[src/rtl/param_alu_pkg.sv]
// Shared opcode and FSM state encodings for param_alu and its multiplier.
package param_alu_pkg;

    typedef logic [2:0] opcode_t;
    typedef logic [1:0] state_t;

    localparam opcode_t OP_ADD = 3'b000;
    localparam opcode_t OP_SUB = 3'b001;
    localparam opcode_t OP_MUL = 3'b010;
    localparam opcode_t OP_BEQ = 3'b110;
    localparam opcode_t OP_BNZ = 3'b111;

    localparam state_t ST_IDLE     = 2'd0;
    localparam state_t ST_EXEC     = 2'd1;
    localparam state_t ST_MUL_ITER = 2'd2;
    localparam state_t ST_DONE     = 2'd3;

endpackage

[src/rtl/param_alu_seq_multiplier.sv]
// Iterative shift-add multiplier: one partial product per clock, WIDTH
// iterations after start, done_o pulses once the 2*WIDTH product is final.
module seq_multiplier
    import param_alu_pkg::*;
#(
    parameter int WIDTH = 8
) (
    input  logic                 clock,
    input  logic                 reset_n,
    input  logic                 start_i,
    input  logic [WIDTH-1:0]     a_i,
    input  logic [WIDTH-1:0]     b_i,
    output logic                 done_o,
    output logic [2*WIDTH-1:0]   product_o
);

    localparam int CNT_W = $clog2(WIDTH + 1);

    logic [2*WIDTH-1:0] mcand_q, mcand_d;
    logic [WIDTH-1:0]   mplier_q, mplier_d;
    logic [2*WIDTH-1:0] acc_q, acc_d;
    logic [CNT_W-1:0]   count_q, count_d;
    logic               done_q, done_d;

    always_comb begin
        // NOTE: every variable gets a default first so no path leaves it unassigned (no latch).
        mcand_d  = mcand_q;
        mplier_d = mplier_q;
        acc_d    = acc_q;
        count_d  = count_q;
        done_d   = 1'b0;
        if (start_i) begin
            mcand_d  = {{WIDTH{1'b0}}, a_i};
            mplier_d = b_i;
            acc_d    = '0;
            count_d  = CNT_W'(WIDTH);
        end else if (count_q != '0) begin
            if (mplier_q[0]) begin
                acc_d = acc_q + mcand_q;
            end
            mcand_d  = mcand_q << 1;
            mplier_d = mplier_q >> 1;
            count_d  = count_q - CNT_W'(1);
            done_d   = (count_q == CNT_W'(1));
        end
    end

    always_ff @(posedge clock or negedge reset_n) begin
        // NOTE: state updates use non-blocking assignments so all registers see pre-edge values.
        if (!reset_n) begin
            mcand_q  <= '0;
            mplier_q <= '0;
            acc_q    <= '0;
            count_q  <= '0;
            done_q   <= 1'b0;
        end else begin
            mcand_q  <= mcand_d;
            mplier_q <= mplier_d;
            acc_q    <= acc_d;
            count_q  <= count_d;
            done_q   <= done_d;
        end
    end

    assign done_o    = done_q;
    assign product_o = acc_q;

endmodule

[src/rtl/param_alu.sv]
// Multi-cycle ALU with ready/start/done handshake. Define PARAM_ALU_MUL_EN to
// build the iterative multiplier; otherwise opcode 010 acts as undefined.
module param_alu
    import param_alu_pkg::*;
#(
    parameter int WIDTH = 8
) (
    input  logic             clock,
    input  logic             reset_n,
    input  logic             start,
    input  logic [2:0]       instruction,
    input  logic [WIDTH-1:0] reg_a,
    input  logic [WIDTH-1:0] reg_b,
    input  logic [WIDTH-1:0] r_beq,
    output logic             ready,
    output logic             done,
    output logic [WIDTH-1:0] solution,
    output logic [WIDTH-1:0] jump_data,
    output logic             overflow_signal
);

    state_t           state_q, state_d;
    opcode_t          op_q, op_d;
    logic [WIDTH-1:0] a_q, a_d;
    logic [WIDTH-1:0] b_q, b_d;
    logic [WIDTH-1:0] beq_q, beq_d;
    logic [WIDTH-1:0] sol_q, sol_d;
    logic [WIDTH-1:0] jmp_q, jmp_d;
    logic             ovf_q, ovf_d;

    logic [WIDTH:0]   sum_w;
    logic [WIDTH:0]   diff_w;
    logic [WIDTH-1:0] exec_res;
    logic             exec_ovf;
    logic             is_mul;

`ifdef PARAM_ALU_MUL_EN
    logic               mul_start;
    logic               mul_done;
    logic [2*WIDTH-1:0] mul_product;

    // Multiplier loads at accept so its WIDTH iterations overlap EXEC.
    assign mul_start = (state_q == ST_IDLE) && start && (instruction == OP_MUL);

    seq_multiplier #(
        .WIDTH (WIDTH)
    ) u_mul (
        .clock     (clock),
        .reset_n   (reset_n),
        .start_i   (mul_start),
        .a_i       (reg_a),
        .b_i       (reg_b),
        .done_o    (mul_done),
        .product_o (mul_product)
    );

    assign is_mul = (op_q == OP_MUL);
`else
    assign is_mul = 1'b0;
`endif

    // Single-cycle result for every opcode that is not a multiply.
    always_comb begin
        sum_w    = {1'b0, a_q} + {1'b0, b_q};
        diff_w   = {1'b0, a_q} - {1'b0, b_q};
        exec_res = '0;
        exec_ovf = 1'b0;
        case (op_q)
            OP_ADD: begin
                exec_res = sum_w[WIDTH-1:0];
                exec_ovf = sum_w[WIDTH];
            end
            OP_SUB: begin
                exec_res = diff_w[WIDTH-1:0];
                exec_ovf = (a_q < b_q);
            end
            OP_BEQ:  exec_res = WIDTH'(a_q == b_q);
            OP_BNZ:  exec_res = a_q;
            default: exec_res = '0;
        endcase
    end

    always_comb begin
        state_d = state_q;
        op_d    = op_q;
        a_d     = a_q;
        b_d     = b_q;
        beq_d   = beq_q;
        sol_d   = sol_q;
        ovf_d   = ovf_q;
        jmp_d   = jmp_q;
        case (state_q)
            ST_IDLE: begin
                if (start) begin
                    state_d = ST_EXEC;
                    op_d    = instruction;
                    a_d     = reg_a;
                    b_d     = reg_b;
                    beq_d   = r_beq;
                end
            end
            ST_EXEC: begin
                if (is_mul) begin
                    state_d = ST_MUL_ITER;
                end else begin
                    state_d = ST_DONE;
                    sol_d   = exec_res;
                    ovf_d   = exec_ovf;
                    // Any r_beq other than 0 or 1 leaves the branch target alone.
                    if (op_q == OP_BNZ) begin
                        if (beq_q == '0) begin
                            jmp_d = a_q;
                        end else if (beq_q == WIDTH'(1)) begin
                            jmp_d = b_q;
                        end
                    end
                end
            end
            ST_MUL_ITER: begin
`ifdef PARAM_ALU_MUL_EN
                if (mul_done) begin
                    state_d = ST_DONE;
                    sol_d   = mul_product[WIDTH-1:0];
                    ovf_d   = |mul_product[2*WIDTH-1:WIDTH];
                end
`else
                state_d = ST_IDLE;
`endif
            end
            ST_DONE: state_d = ST_IDLE;
            default: state_d = ST_IDLE;
        endcase
    end

    always_ff @(posedge clock or negedge reset_n) begin
        if (!reset_n) begin
            state_q <= ST_IDLE;
            op_q    <= OP_ADD;
            a_q     <= '0;
            b_q     <= '0;
            beq_q   <= '0;
            sol_q   <= '0;
            ovf_q   <= 1'b0;
            jmp_q   <= '0;
        end else begin
            state_q <= state_d;
            op_q    <= op_d;
            a_q     <= a_d;
            b_q     <= b_d;
            beq_q   <= beq_d;
            sol_q   <= sol_d;
            ovf_q   <= ovf_d;
            jmp_q   <= jmp_d;
        end
    end

    assign ready           = (state_q == ST_IDLE);
    assign done            = (state_q == ST_DONE);
    assign solution        = sol_q;
    assign jump_data       = jmp_q;
    assign overflow_signal = ovf_q;

endmodule

[config.mk]
export PLATFORM = asap7
export DESIGN_NAME = param_alu
export DESIGN_NICKNAME = d
export VERILOG_FILES = /design/src/rtl/param_alu_pkg.sv /design/src/rtl/param_alu_seq_multiplier.sv /design/src/rtl/param_alu.sv
export SDC_FILE = /design/constraint.sdc
export NUM_CORES = 1
export LEC_CHECK = 0
export BUFFER_PORTS_ARGS = -buffer_cell BUFx4_ASAP7_75t_R
export CORE_ASPECT_RATIO = 0.6
export CORE_MARGIN = 1
export CORE_UTILIZATION = 60
export CORNER = BC
export CTS_CLUSTER_DIAMETER = 30
export DETAILED_ROUTE_END_ITERATION = 10
export PLACE_DENSITY_LB_ADDON = 0.25
export SLEW_MARGIN = 10
export SYNTH_ARGS = -nofsm -noshare
export SYNTH_HDL_FRONTEND = slang
export SYNTH_SLANG_ARGS = --single-unit
[constraint.sdc]
# times in ps, capacitances in fF
create_clock -name clock -period 820 [get_ports clock]
set_clock_uncertainty 10 [all_clocks]
set_input_delay 123 -clock clock [delete_from_list [all_inputs] [get_ports clock]]
set_output_delay 123 -clock clock [all_outputs]
set_load 5 [all_outputs]
==> results.sh, run 1 <==
export IMPL_nFillCells=401
export IMPL_grt_setup_unrepaired="no"
export IMPL_worst_ep_required_time_ps=842
export IMPL_final_max_slew_viol_count=0
export IMPL_power_per_cell_area_nw_per_um2=13300
export IMPL_r2r_worst_path_cells=9
export IMPL_die_area_sq_um=113
export IMPL_max_clock_path_buffers=2
export IMPL_rrSetupSlack_ps=518
export IMPL_start_kind="flop"
export IMPL_primary_flip_flop_cell_chosen_by_synthesis_mapping="DFFASRHQNx1"
export IMPL_cts_inserted_buffers=5
export IMPL_io_pins=49
export IMPL_start_util_pct=61.8
export IMPL_worstPathArrival_ps=324
export IMPL_pin_count_of_the_biggest_net_entering_global_routing=55
export IMPL_wl_per_cell_microns=1.88
export IMPL_ys_types=36
export IMPL_timing_hold_ws_ps=29.0
export IMPL_min_delay_path_class="reg -> reg"
export IMPL_final_common_cell="BUFx4"
export IMPL_timing_final_setup_violations=0
export IMPL_finish_utilization_pct=72.1
export IMPL_timing_hold_worst_endpoint="solution[6]"
export IMPL_slew_worst_pin_ps=143
export IMPL_grt_first_pass_wirelength_mm=1.40
export IMPL_drc_errors_left=0
export IMPL_area_delta_synth_final_pct=16.7
export IMPL_first_global_vias=2978
export IMPL_core_rowCount=24
export IMPL_clkLatencyLatePin_ps=44
export IMPL_drive_above_1_share_pct=31.4
export IMPL_totalPowerFinal_uw=684
export IMPL_worst_setup_path_startpoint="b_q[1]"
export IMPL_m3_routed_wl_microns=381
export IMPL_maxCapViolCount=0
export IMPL_m2_length_microns=304
export IMPL_start_of_the_worst_register_to_register_path="b_q[1]"
export IMPL_min_path_cells=1
export IMPL_cts_max_level=2
export IMPL_layout_nets=435
export IMPL_timing_critical_path_cells="INVx1 > FAx1 > MAJx2 > OA221x2 > OR3x1 > MAJx2 > MAJx2 > OR3x1 > NAND3x1"
export IMPL_routed_via_count=3222
export IMPL_most_common_layout_cells="53 x BUFx4, 46 x DFFASRHQNx1, 46 x TIEHIx1"
export IMPL_die_h_microns=8.64
export IMPL_cts_setup_buffers=0
export IMPL_routed_wire_length_on_m4_microns=140
export IMPL_cp_end_kind="flop"
export IMPL_timing_critical_path_slowest_cell_delay_ps=58
export IMPL_core_area_sq_um=71.4
export IMPL_grt_overflow_total=0
export IMPL_crit_type="reg -> reg"
export IMPL_slew_headroom_pct=55.3
export IMPL_fin_setup_tns_ps=0
export IMPL_place_worst_setup_slack_ps=526
export IMPL_tritoncts="done"
export IMPL_drtPass1Iterations=3
export IMPL_power_ir_vdd_worst_v=0.00549
export IMPL_status="finished clean"
export IMPL_post_detailed_placement_cell_area_sq_um=50.5
export IMPL_floorplan_die_width_microns=13.1
export IMPL_port_buffers=48
export IMPL_netlist_instances=326
export IMPL_avgSynthCellArea_sq_um=0.135
export IMPL_final_design_area_no_fill_sq_um=51.5
export IMPL_synth_seq_cells=46
export IMPL_worstPathMaxFanout=7
export IMPL_synth_seq_area_share_pct=39.5
export IMPL_cts_hold_fix_buffers=0
export IMPL_detailedRoute_firstIterationViolations=145
export IMPL_drt_total_wl_microns=852
export IMPL_placedCellCount=444
export IMPL_postRouteAntennaNets=0
export IMPL_clock_sinks=46
export IMPL_root_buffer_master="BUFx4"
export IMPL_final_instance_count_excl_fill=452
export IMPL_cp_common_cell="MAJx2"
export IMPL_min_period_over_period_pct=36.8
export IMPL_postCtsResizedCells=0
export IMPL_critical_path_reg2reg_endpoint="overflow_signal"
export IMPL_synth_cell_area_sq_um=44.1
export IMPL_fmax_mhz=3310
export IMPL_dp_hpwl_microns=645
export IMPL_cp_slowest_cell="DFFASRHQNx1"
export IMPL_yosysWarningCount=1
export IMPL_final_hold_viol_count=0
export IMPL_grt_util_all_layers_pct=9.65
export IMPL_viasPerCell=7.13
export IMPL_synthArstFlopShare_pct=100
export IMPL_cellLeakagePower_nw=27.1
export IMPL_cts_clk_slew_worst_paths_ps=21
export IMPL_setup_ws_ps=518
export IMPL_timing_final_crit_period_ps=302
export IMPL_holdCritStartpoint="solution[6]"
export IMPL_num_antenna_cells=0
export IMPL_gpl_final_weighted_congestion=0.561
==> cells by family after synthesis <==
logic type / share of synthesized area, %
and+or+nand+nor: 19.8
DFF: 39.5
xor gates and xnor gates: 6.21
buffers and inverters: 8.29
other: 0.0991
AOI/OAI and AO/OA: 21.6
adders and majority gates: 4.49
==> where the power goes <==
part	internal (mW)	total, mW	switching (mW)
clock	0.0246	0.0548	0.0302
sequential	0.137	0.205	0.0684
combinational	0.231	0.424	0.193
==> layer usage <==
layer	vias up	global-route usage [%]	part of all wire, %
M7	-	0	0
M6	0	0	0
M5	0	2.65	3.1
M4	37	4.50	16
M3	262	16.8	45
M2	1728	23.8	36
M1	1195	-	-
==> area by class of cell <==
cell class	count	area (sq um)	share of cell area, %
tie cells	46	2.01	3.91
flip-flops and latches	46	17.4	33.9
multi-input cells	216	23.0	44.6
inverters	39	1.74	3.37
clock inverters	2	0.175	0.340
repair buffers	49	4.99	9.69
well taps	48	1.40	2.72
clock buffers	6	0.744	1.44
==> worst max path at each step <==
stage	endpoint	slack, ps	depth (start not counted)
floorplan	overflow_signal	539	9
global placement	overflow_signal	532	9
detailed placement	overflow_signal	526	9
CTS	overflow_signal	521	9
global route	overflow_signal	515	9
finish	overflow_signal	518	9
==> worst max-delay path: cells and delay by family, from the launching register on <==
family	cells	cell delay [ps]
adder cells (fa/ha/maj)	4	104
buffers and inverters	1	33
AND/OR/NAND/NOR	3	59
AO/OA/AOI/OAI	1	24
flip-flops	1	58
==> synthesized netlist by cell type, drive strengths merged (4+ instances only) <==
| cell | number | share of area (%) |
|---|---|---|
| AND3 | 15 | 3.0 |
| BUF | 24 | 4.4 |
| OR4 | 4 | 0.93 |
| OR3 | 7 | 1.4 |
| NAND2 | 19 | 3.8 |
| AO221 | 6 | 2.0 |
| INV | 39 | 3.9 |
| XOR2 | 9 | 3.3 |
| MAJ | 12 | 3.6 |
| DFFASRHQN | 46 | 40 |
| XNOR2 | 8 | 2.9 |
| AO21 | 42 | 8.3 |
| AND2 | 13 | 2.6 |
| OA21 | 17 | 3.9 |
| NOR2 | 29 | 5.8 |
| AOI22 | 5 | 1.7 |
| OA211 | 4 | 1.1 |
==> flip-flops by register name, indices dropped and copies added (netlist names) <==
signal           cells
a_q                  8
b_q                  8
beq_q                8
jump_data            8
solution             8
op_q                 3
state_q              2
overflow_signal      1
No activity file was read; power rests on OpenSTA's default activity.
==> inputs of run 2 (changes only) <==
- CORE_UTILIZATION: 60 -> 58
- clock period: 820 -> 310 ps (I/O delays scaled with it)
==> results.sh, run 2 (synthesized netlist as in run 1, its figures left out) <==
export IMPL_status="finished clean"
export IMPL_cts_inserted_buffers=5
export IMPL_final_hold_viol_count=0
export IMPL_clkLatencyLatePin_ps=45
export IMPL_postCtsResizedCells=0
export IMPL_wl_per_cell_microns=2.00
export IMPL_m3_routed_wl_microns=417
export IMPL_cts_clk_slew_worst_paths_ps=23
export IMPL_cp_end_kind="flop"
export IMPL_die_h_microns=8.76
export IMPL_worstPathMaxFanout=4
export IMPL_post_detailed_placement_cell_area_sq_um=51.4
export IMPL_worstPathArrival_ps=298
export IMPL_place_worst_setup_slack_ps=38.7
export IMPL_dp_hpwl_microns=703
export IMPL_detailedRoute_firstIterationViolations=127
export IMPL_crit_type="reg -> reg"
export IMPL_start_kind="flop"
export IMPL_cellLeakagePower_nw=27.7
export IMPL_slew_worst_pin_ps=102
export IMPL_cts_hold_fix_buffers=0
export IMPL_setup_ws_ps=33.8
export IMPL_final_design_area_no_fill_sq_um=52.4
export IMPL_power_per_cell_area_nw_per_um2=35100
export IMPL_layout_nets=444
export IMPL_num_antenna_cells=0
export IMPL_cts_setup_buffers=0
export IMPL_start_util_pct=60.6
export IMPL_gpl_final_weighted_congestion=0.542
export IMPL_grt_setup_unrepaired="no"
export IMPL_viasPerCell=7.15
export IMPL_final_max_slew_viol_count=0
export IMPL_most_common_layout_cells="53 x BUFx4, 46 x DFFASRHQNx1, 46 x TIEHIx1"
export IMPL_max_clock_path_buffers=2
export IMPL_root_buffer_master="BUFx4"
export IMPL_final_common_cell="BUFx4"
export IMPL_grt_util_all_layers_pct=9.95
export IMPL_cts_max_level=2
export IMPL_routed_wire_length_on_m4_microns=114
export IMPL_die_area_sq_um=116
export IMPL_m2_length_microns=354
export IMPL_nFillCells=391
export IMPL_core_rowCount=24
export IMPL_fmax_mhz=3620
export IMPL_grt_overflow_total=0
export IMPL_min_delay_path_class="in -> async"
export IMPL_routed_via_count=3295
export IMPL_slew_headroom_pct=68.1
export IMPL_fin_setup_tns_ps=0
export IMPL_maxCapViolCount=0
export IMPL_timing_final_crit_period_ps=276
export IMPL_core_area_sq_um=72.8
export IMPL_first_global_vias=3088
export IMPL_drive_above_1_share_pct=32.9
export IMPL_power_ir_vdd_worst_v=0.0138
export IMPL_worst_ep_required_time_ps=331
export IMPL_postRouteAntennaNets=0
export IMPL_timing_hold_ws_ps=1.58
export IMPL_floorplan_die_width_microns=13.3
export IMPL_totalPowerFinal_mw=1.84
export IMPL_drtPass1Iterations=4
export IMPL_area_delta_synth_final_pct=18.8
export IMPL_io_pins=49
export IMPL_grt_first_pass_wirelength_mm=1.46
export IMPL_pin_count_of_the_biggest_net_entering_global_routing=48
export IMPL_timing_final_setup_violations=0
export IMPL_tritoncts="done"
export IMPL_drc_errors_left=0
export IMPL_port_buffers=48
export IMPL_drt_total_wl_microns=921
export IMPL_clock_sinks=46
export IMPL_min_period_over_period_pct=89.1
==> run 2: cell types whose count changed in the layout (fill, tap and decap cells not counted) <==
cell | previous run | this run
BUFx3 | 1 | 9
INVx4 | 0 | 2
CKINVDCx5p33 | 0 | 1
INVx3 | 1 | 0
INVx5 | 1 | 0
BUFx6f | 0 | 1
BUFx12 | 1 | 0
==> run 2: path summary, 6_finish.rpt <==
path | from | to | slack, ps | cells after the start
worst max-delay path | b_q[1] | overflow_signal | 34 | 9
worst min-delay path | reset_n | state_q[0] | 2 | 1
worst max register to register | b_q[1] | overflow_signal | 34 | 9
worst min register to register | solution[3] | solution[3] | 29 | 1
max in group asynchronous | reset_n | b_q[3] | 258 | 1
min in group clock | r_beq[2] | beq_q[2] | 6 | 2
==> run 2: per-stage QoR <==
stage / utilization [%] / std cells
after CTS: 72.0 / 461
after global routing: 72.0 / 461
after detailed placement: 70.6 / 453
final: 72.0 / 461
after floorplan: - / 371
after global placement: 70.6 / 453
==> run 2: routing by layer <==
layer / vias up / global-route usage [%] / part of all wire, %
M4: 33 / 3.64 / 12
M5: 0 / 3.14 / 3.8
M1: 1213 / - / -
M6: 0 / 0 / 0
M7: - / 0 / 0
M2: 1813 / 24.0 / 38
M3: 236 / 18.1 / 45
==> run 2: area by class of cell <==
cell class	count	area [sq um]	share of cell area (%)
inverter	39	1.74	3.31
multi-input combinational	216	23.0	43.9
clock buffer	5	0.510	0.974
clock inverter	3	0.496	0.946
timing repair buffer	58	5.83	11.1
tie	46	2.01	3.84
tap	48	1.40	2.67
sequential	46	17.4	33.3
==> run 2: power by group <==
group | switching, mW | leakage (nW) | internal, mW
logic | 0.567 | 21.9 | 0.634
clock network | 0.0863 | 0.605 | 0.0464
registers | 0.144 | 5.18 | 0.362
==> run 2: worst max-delay path, cell delays in order (launching register included) <==
cell,delay (ps)
DFFASRHQNx1,45
INVx1,25
FAx1,30
MAJx2,29
OA221x2,24
OR3x1,25
MAJx2,22
MAJx2,19
OR3x1,23
NAND3x1,10
==> inputs of run 3 (changes only) <==
- GPL_TIMING_DRIVEN: not set -> 0
==> results.sh, run 3 (synthesized netlist as in run 1, its figures left out) <==
export IMPL_status="finished clean"
export IMPL_p_comb_share_pct=68.1
export IMPL_area_delta_synth_final_pct=21.1
export IMPL_start_kind="flop"
export IMPL_first_global_vias=3066
export IMPL_timing_critical_path_slowest_cell_delay_ps=62
export IMPL_final_hold_viol_count=0
export IMPL_die_area_sq_um=116
export IMPL_m3_routed_wl_microns=386
export IMPL_die_h_microns=8.76
export IMPL_timing_final_crit_period_ps=293
export IMPL_tritoncts="done"
export IMPL_drive_above_1_share_pct=35.4
export IMPL_core_rowCount=24
export IMPL_root_buffer_master="BUFx4"
export IMPL_cts_hold_fix_buffers=0
export IMPL_dp_hpwl_microns=681
export IMPL_power_ir_vdd_worst_v=0.0138
export IMPL_crit_type="reg -> reg"
export IMPL_core_area_sq_um=72.8
export IMPL_worstPathArrival_ps=313
export IMPL_m2_length_microns=336
export IMPL_cts_setup_buffers=0
export IMPL_worst_ep_required_time_ps=330
export IMPL_min_delay_path_class="in -> async"
export IMPL_start_util_pct=60.6
export IMPL_wl_per_cell_microns=1.87
export IMPL_cts_inserted_buffers=5
export IMPL_cp_slowest_cell="DFFASRHQNx1"
export IMPL_final_max_slew_viol_count=0
export IMPL_grt_util_all_layers_pct=9.72
export IMPL_routed_top_layer="M5"
export IMPL_final_common_cell="BUFx4"
export IMPL_postCtsResizedCells=0
export IMPL_routed_via_count=3369
export IMPL_floorplan_die_width_microns=13.3
export IMPL_gpl_final_weighted_congestion=0.561
export IMPL_worstPathMaxFanout=7
export IMPL_routed_wire_length_on_m4_microns=137
export IMPL_nFillCells=409
export IMPL_timing_critical_path_cells="INVx2 > FAx1 > MAJx2 > OA221x2 > OR3x1 > MAJx2 > MAJx2 > OR3x1 > NAND3x1"
export IMPL_io_pins=49
export IMPL_drc_errors_left=0
export IMPL_cp_common_cell="MAJx2"
export IMPL_timing_final_setup_violations=0
export IMPL_clock_sinks=46
export IMPL_finish_utilization_pct=73.4
export IMPL_cts_clk_slew_worst_paths_ps=21
export IMPL_drt_total_wl_microns=890
export IMPL_grt_setup_unrepaired="no"
export IMPL_pin_count_of_the_biggest_net_entering_global_routing=47
export IMPL_layout_nets=458
export IMPL_fmax_mhz=3420
export IMPL_pwr_share_clk_pct=8.2
export IMPL_slew_headroom_pct=68.6
export IMPL_cts_max_level=2
export IMPL_path_buf_inv=1
export IMPL_power_per_cell_area_nw_per_um2=35000
export IMPL_maxCapViolCount=0
export IMPL_internal_power_mw=1.09
export IMPL_cellLeakagePower_nw=28.6
export IMPL_max_clock_path_buffers=2
export IMPL_fin_setup_tns_ps=0
export IMPL_viasPerCell=7.09
export IMPL_clkLatencyLatePin_ps=44
export IMPL_num_antenna_cells=0
export IMPL_min_period_over_period_pct=94.4
export IMPL_grt_first_pass_wirelength_mm=1.47
export IMPL_switching_power_uw=782
export IMPL_detailedRoute_firstIterationViolations=67
export IMPL_port_buffers=48
export IMPL_share_of_total_power_consumed_by_net_switching_pct=41.9
export IMPL_postRouteAntennaNets=0
export IMPL_sequentialPowerShare_pct=23.7
export IMPL_grt_overflow_total=0
export IMPL_drtPass1Iterations=3
export IMPL_slew_worst_pin_ps=100
export IMPL_cp_end_kind="flop"
export IMPL_most_common_layout_cells="53 x BUFx4, 46 x DFFASRHQNx1, 46 x TIEHIx1"
export IMPL_cpLargestDelayFamily="adder cells"
run 3: worst paths after layout:
path	from	end	slack (ps)	depth (start not counted)
worst max-delay path	b_q[1]	overflow_signal	17	9
worst min-delay path	reset_n	state_q[0]	3	1
worst max register to register	b_q[1]	overflow_signal	17	9
worst min register to register	solution[3]	solution[3]	29	1
max in group asynchronous	reset_n	a_q[3]	258	1
min in group clock	r_beq[1]	beq_q[1]	8	2
run 3: cell type report:
class                      count  area, sq um  area share [%]
buffer                        24         1.92            3.60
clock buffer                   7        0.919            1.72
clock inverter                 1       0.0875           0.164
inverter                      39         1.75            3.28
multi-input combinational    216         23.0            43.0
sequential                    46         17.4            32.7
tap                           48         1.40            2.62
tie                           46         2.01            3.77
timing repair buffer          48         4.90            9.17
run 3: stage by stage:
stage	instance area [sq um]	total power, mW	hold slack, ps	setup slack [ps]	std cells
after floorplan	46.1	1.53	19.6	28.6	371
after global placement	52.4	1.70	28.5	11.1	467
after detailed placement	52.4	1.71	28.4	10.3	467
after CTS	53.4	1.86	6.47	6.24	475
after global routing	53.4	1.93	5.36	10.9	475
final	53.4	1.87	3.19	17.3	475
run 3: layer usage:
layer	vias to the layer above	GRT usage [%]
M4	35	3.23
M7	-	0
M6	0	0
M1	1241	-
M3	305	17.3
M2	1788	24.8
M5	0	2.38
run 3: power groups by stage:
stage	clock network (mW)	logic (mW)	registers, mW
after floorplan	0	1.09	0.437
after global placement	0	1.25	0.446
after detailed placement	0	1.26	0.448
after CTS	0.154	1.27	0.441
after global routing	0.160	1.32	0.448
final	0.154	1.27	0.442
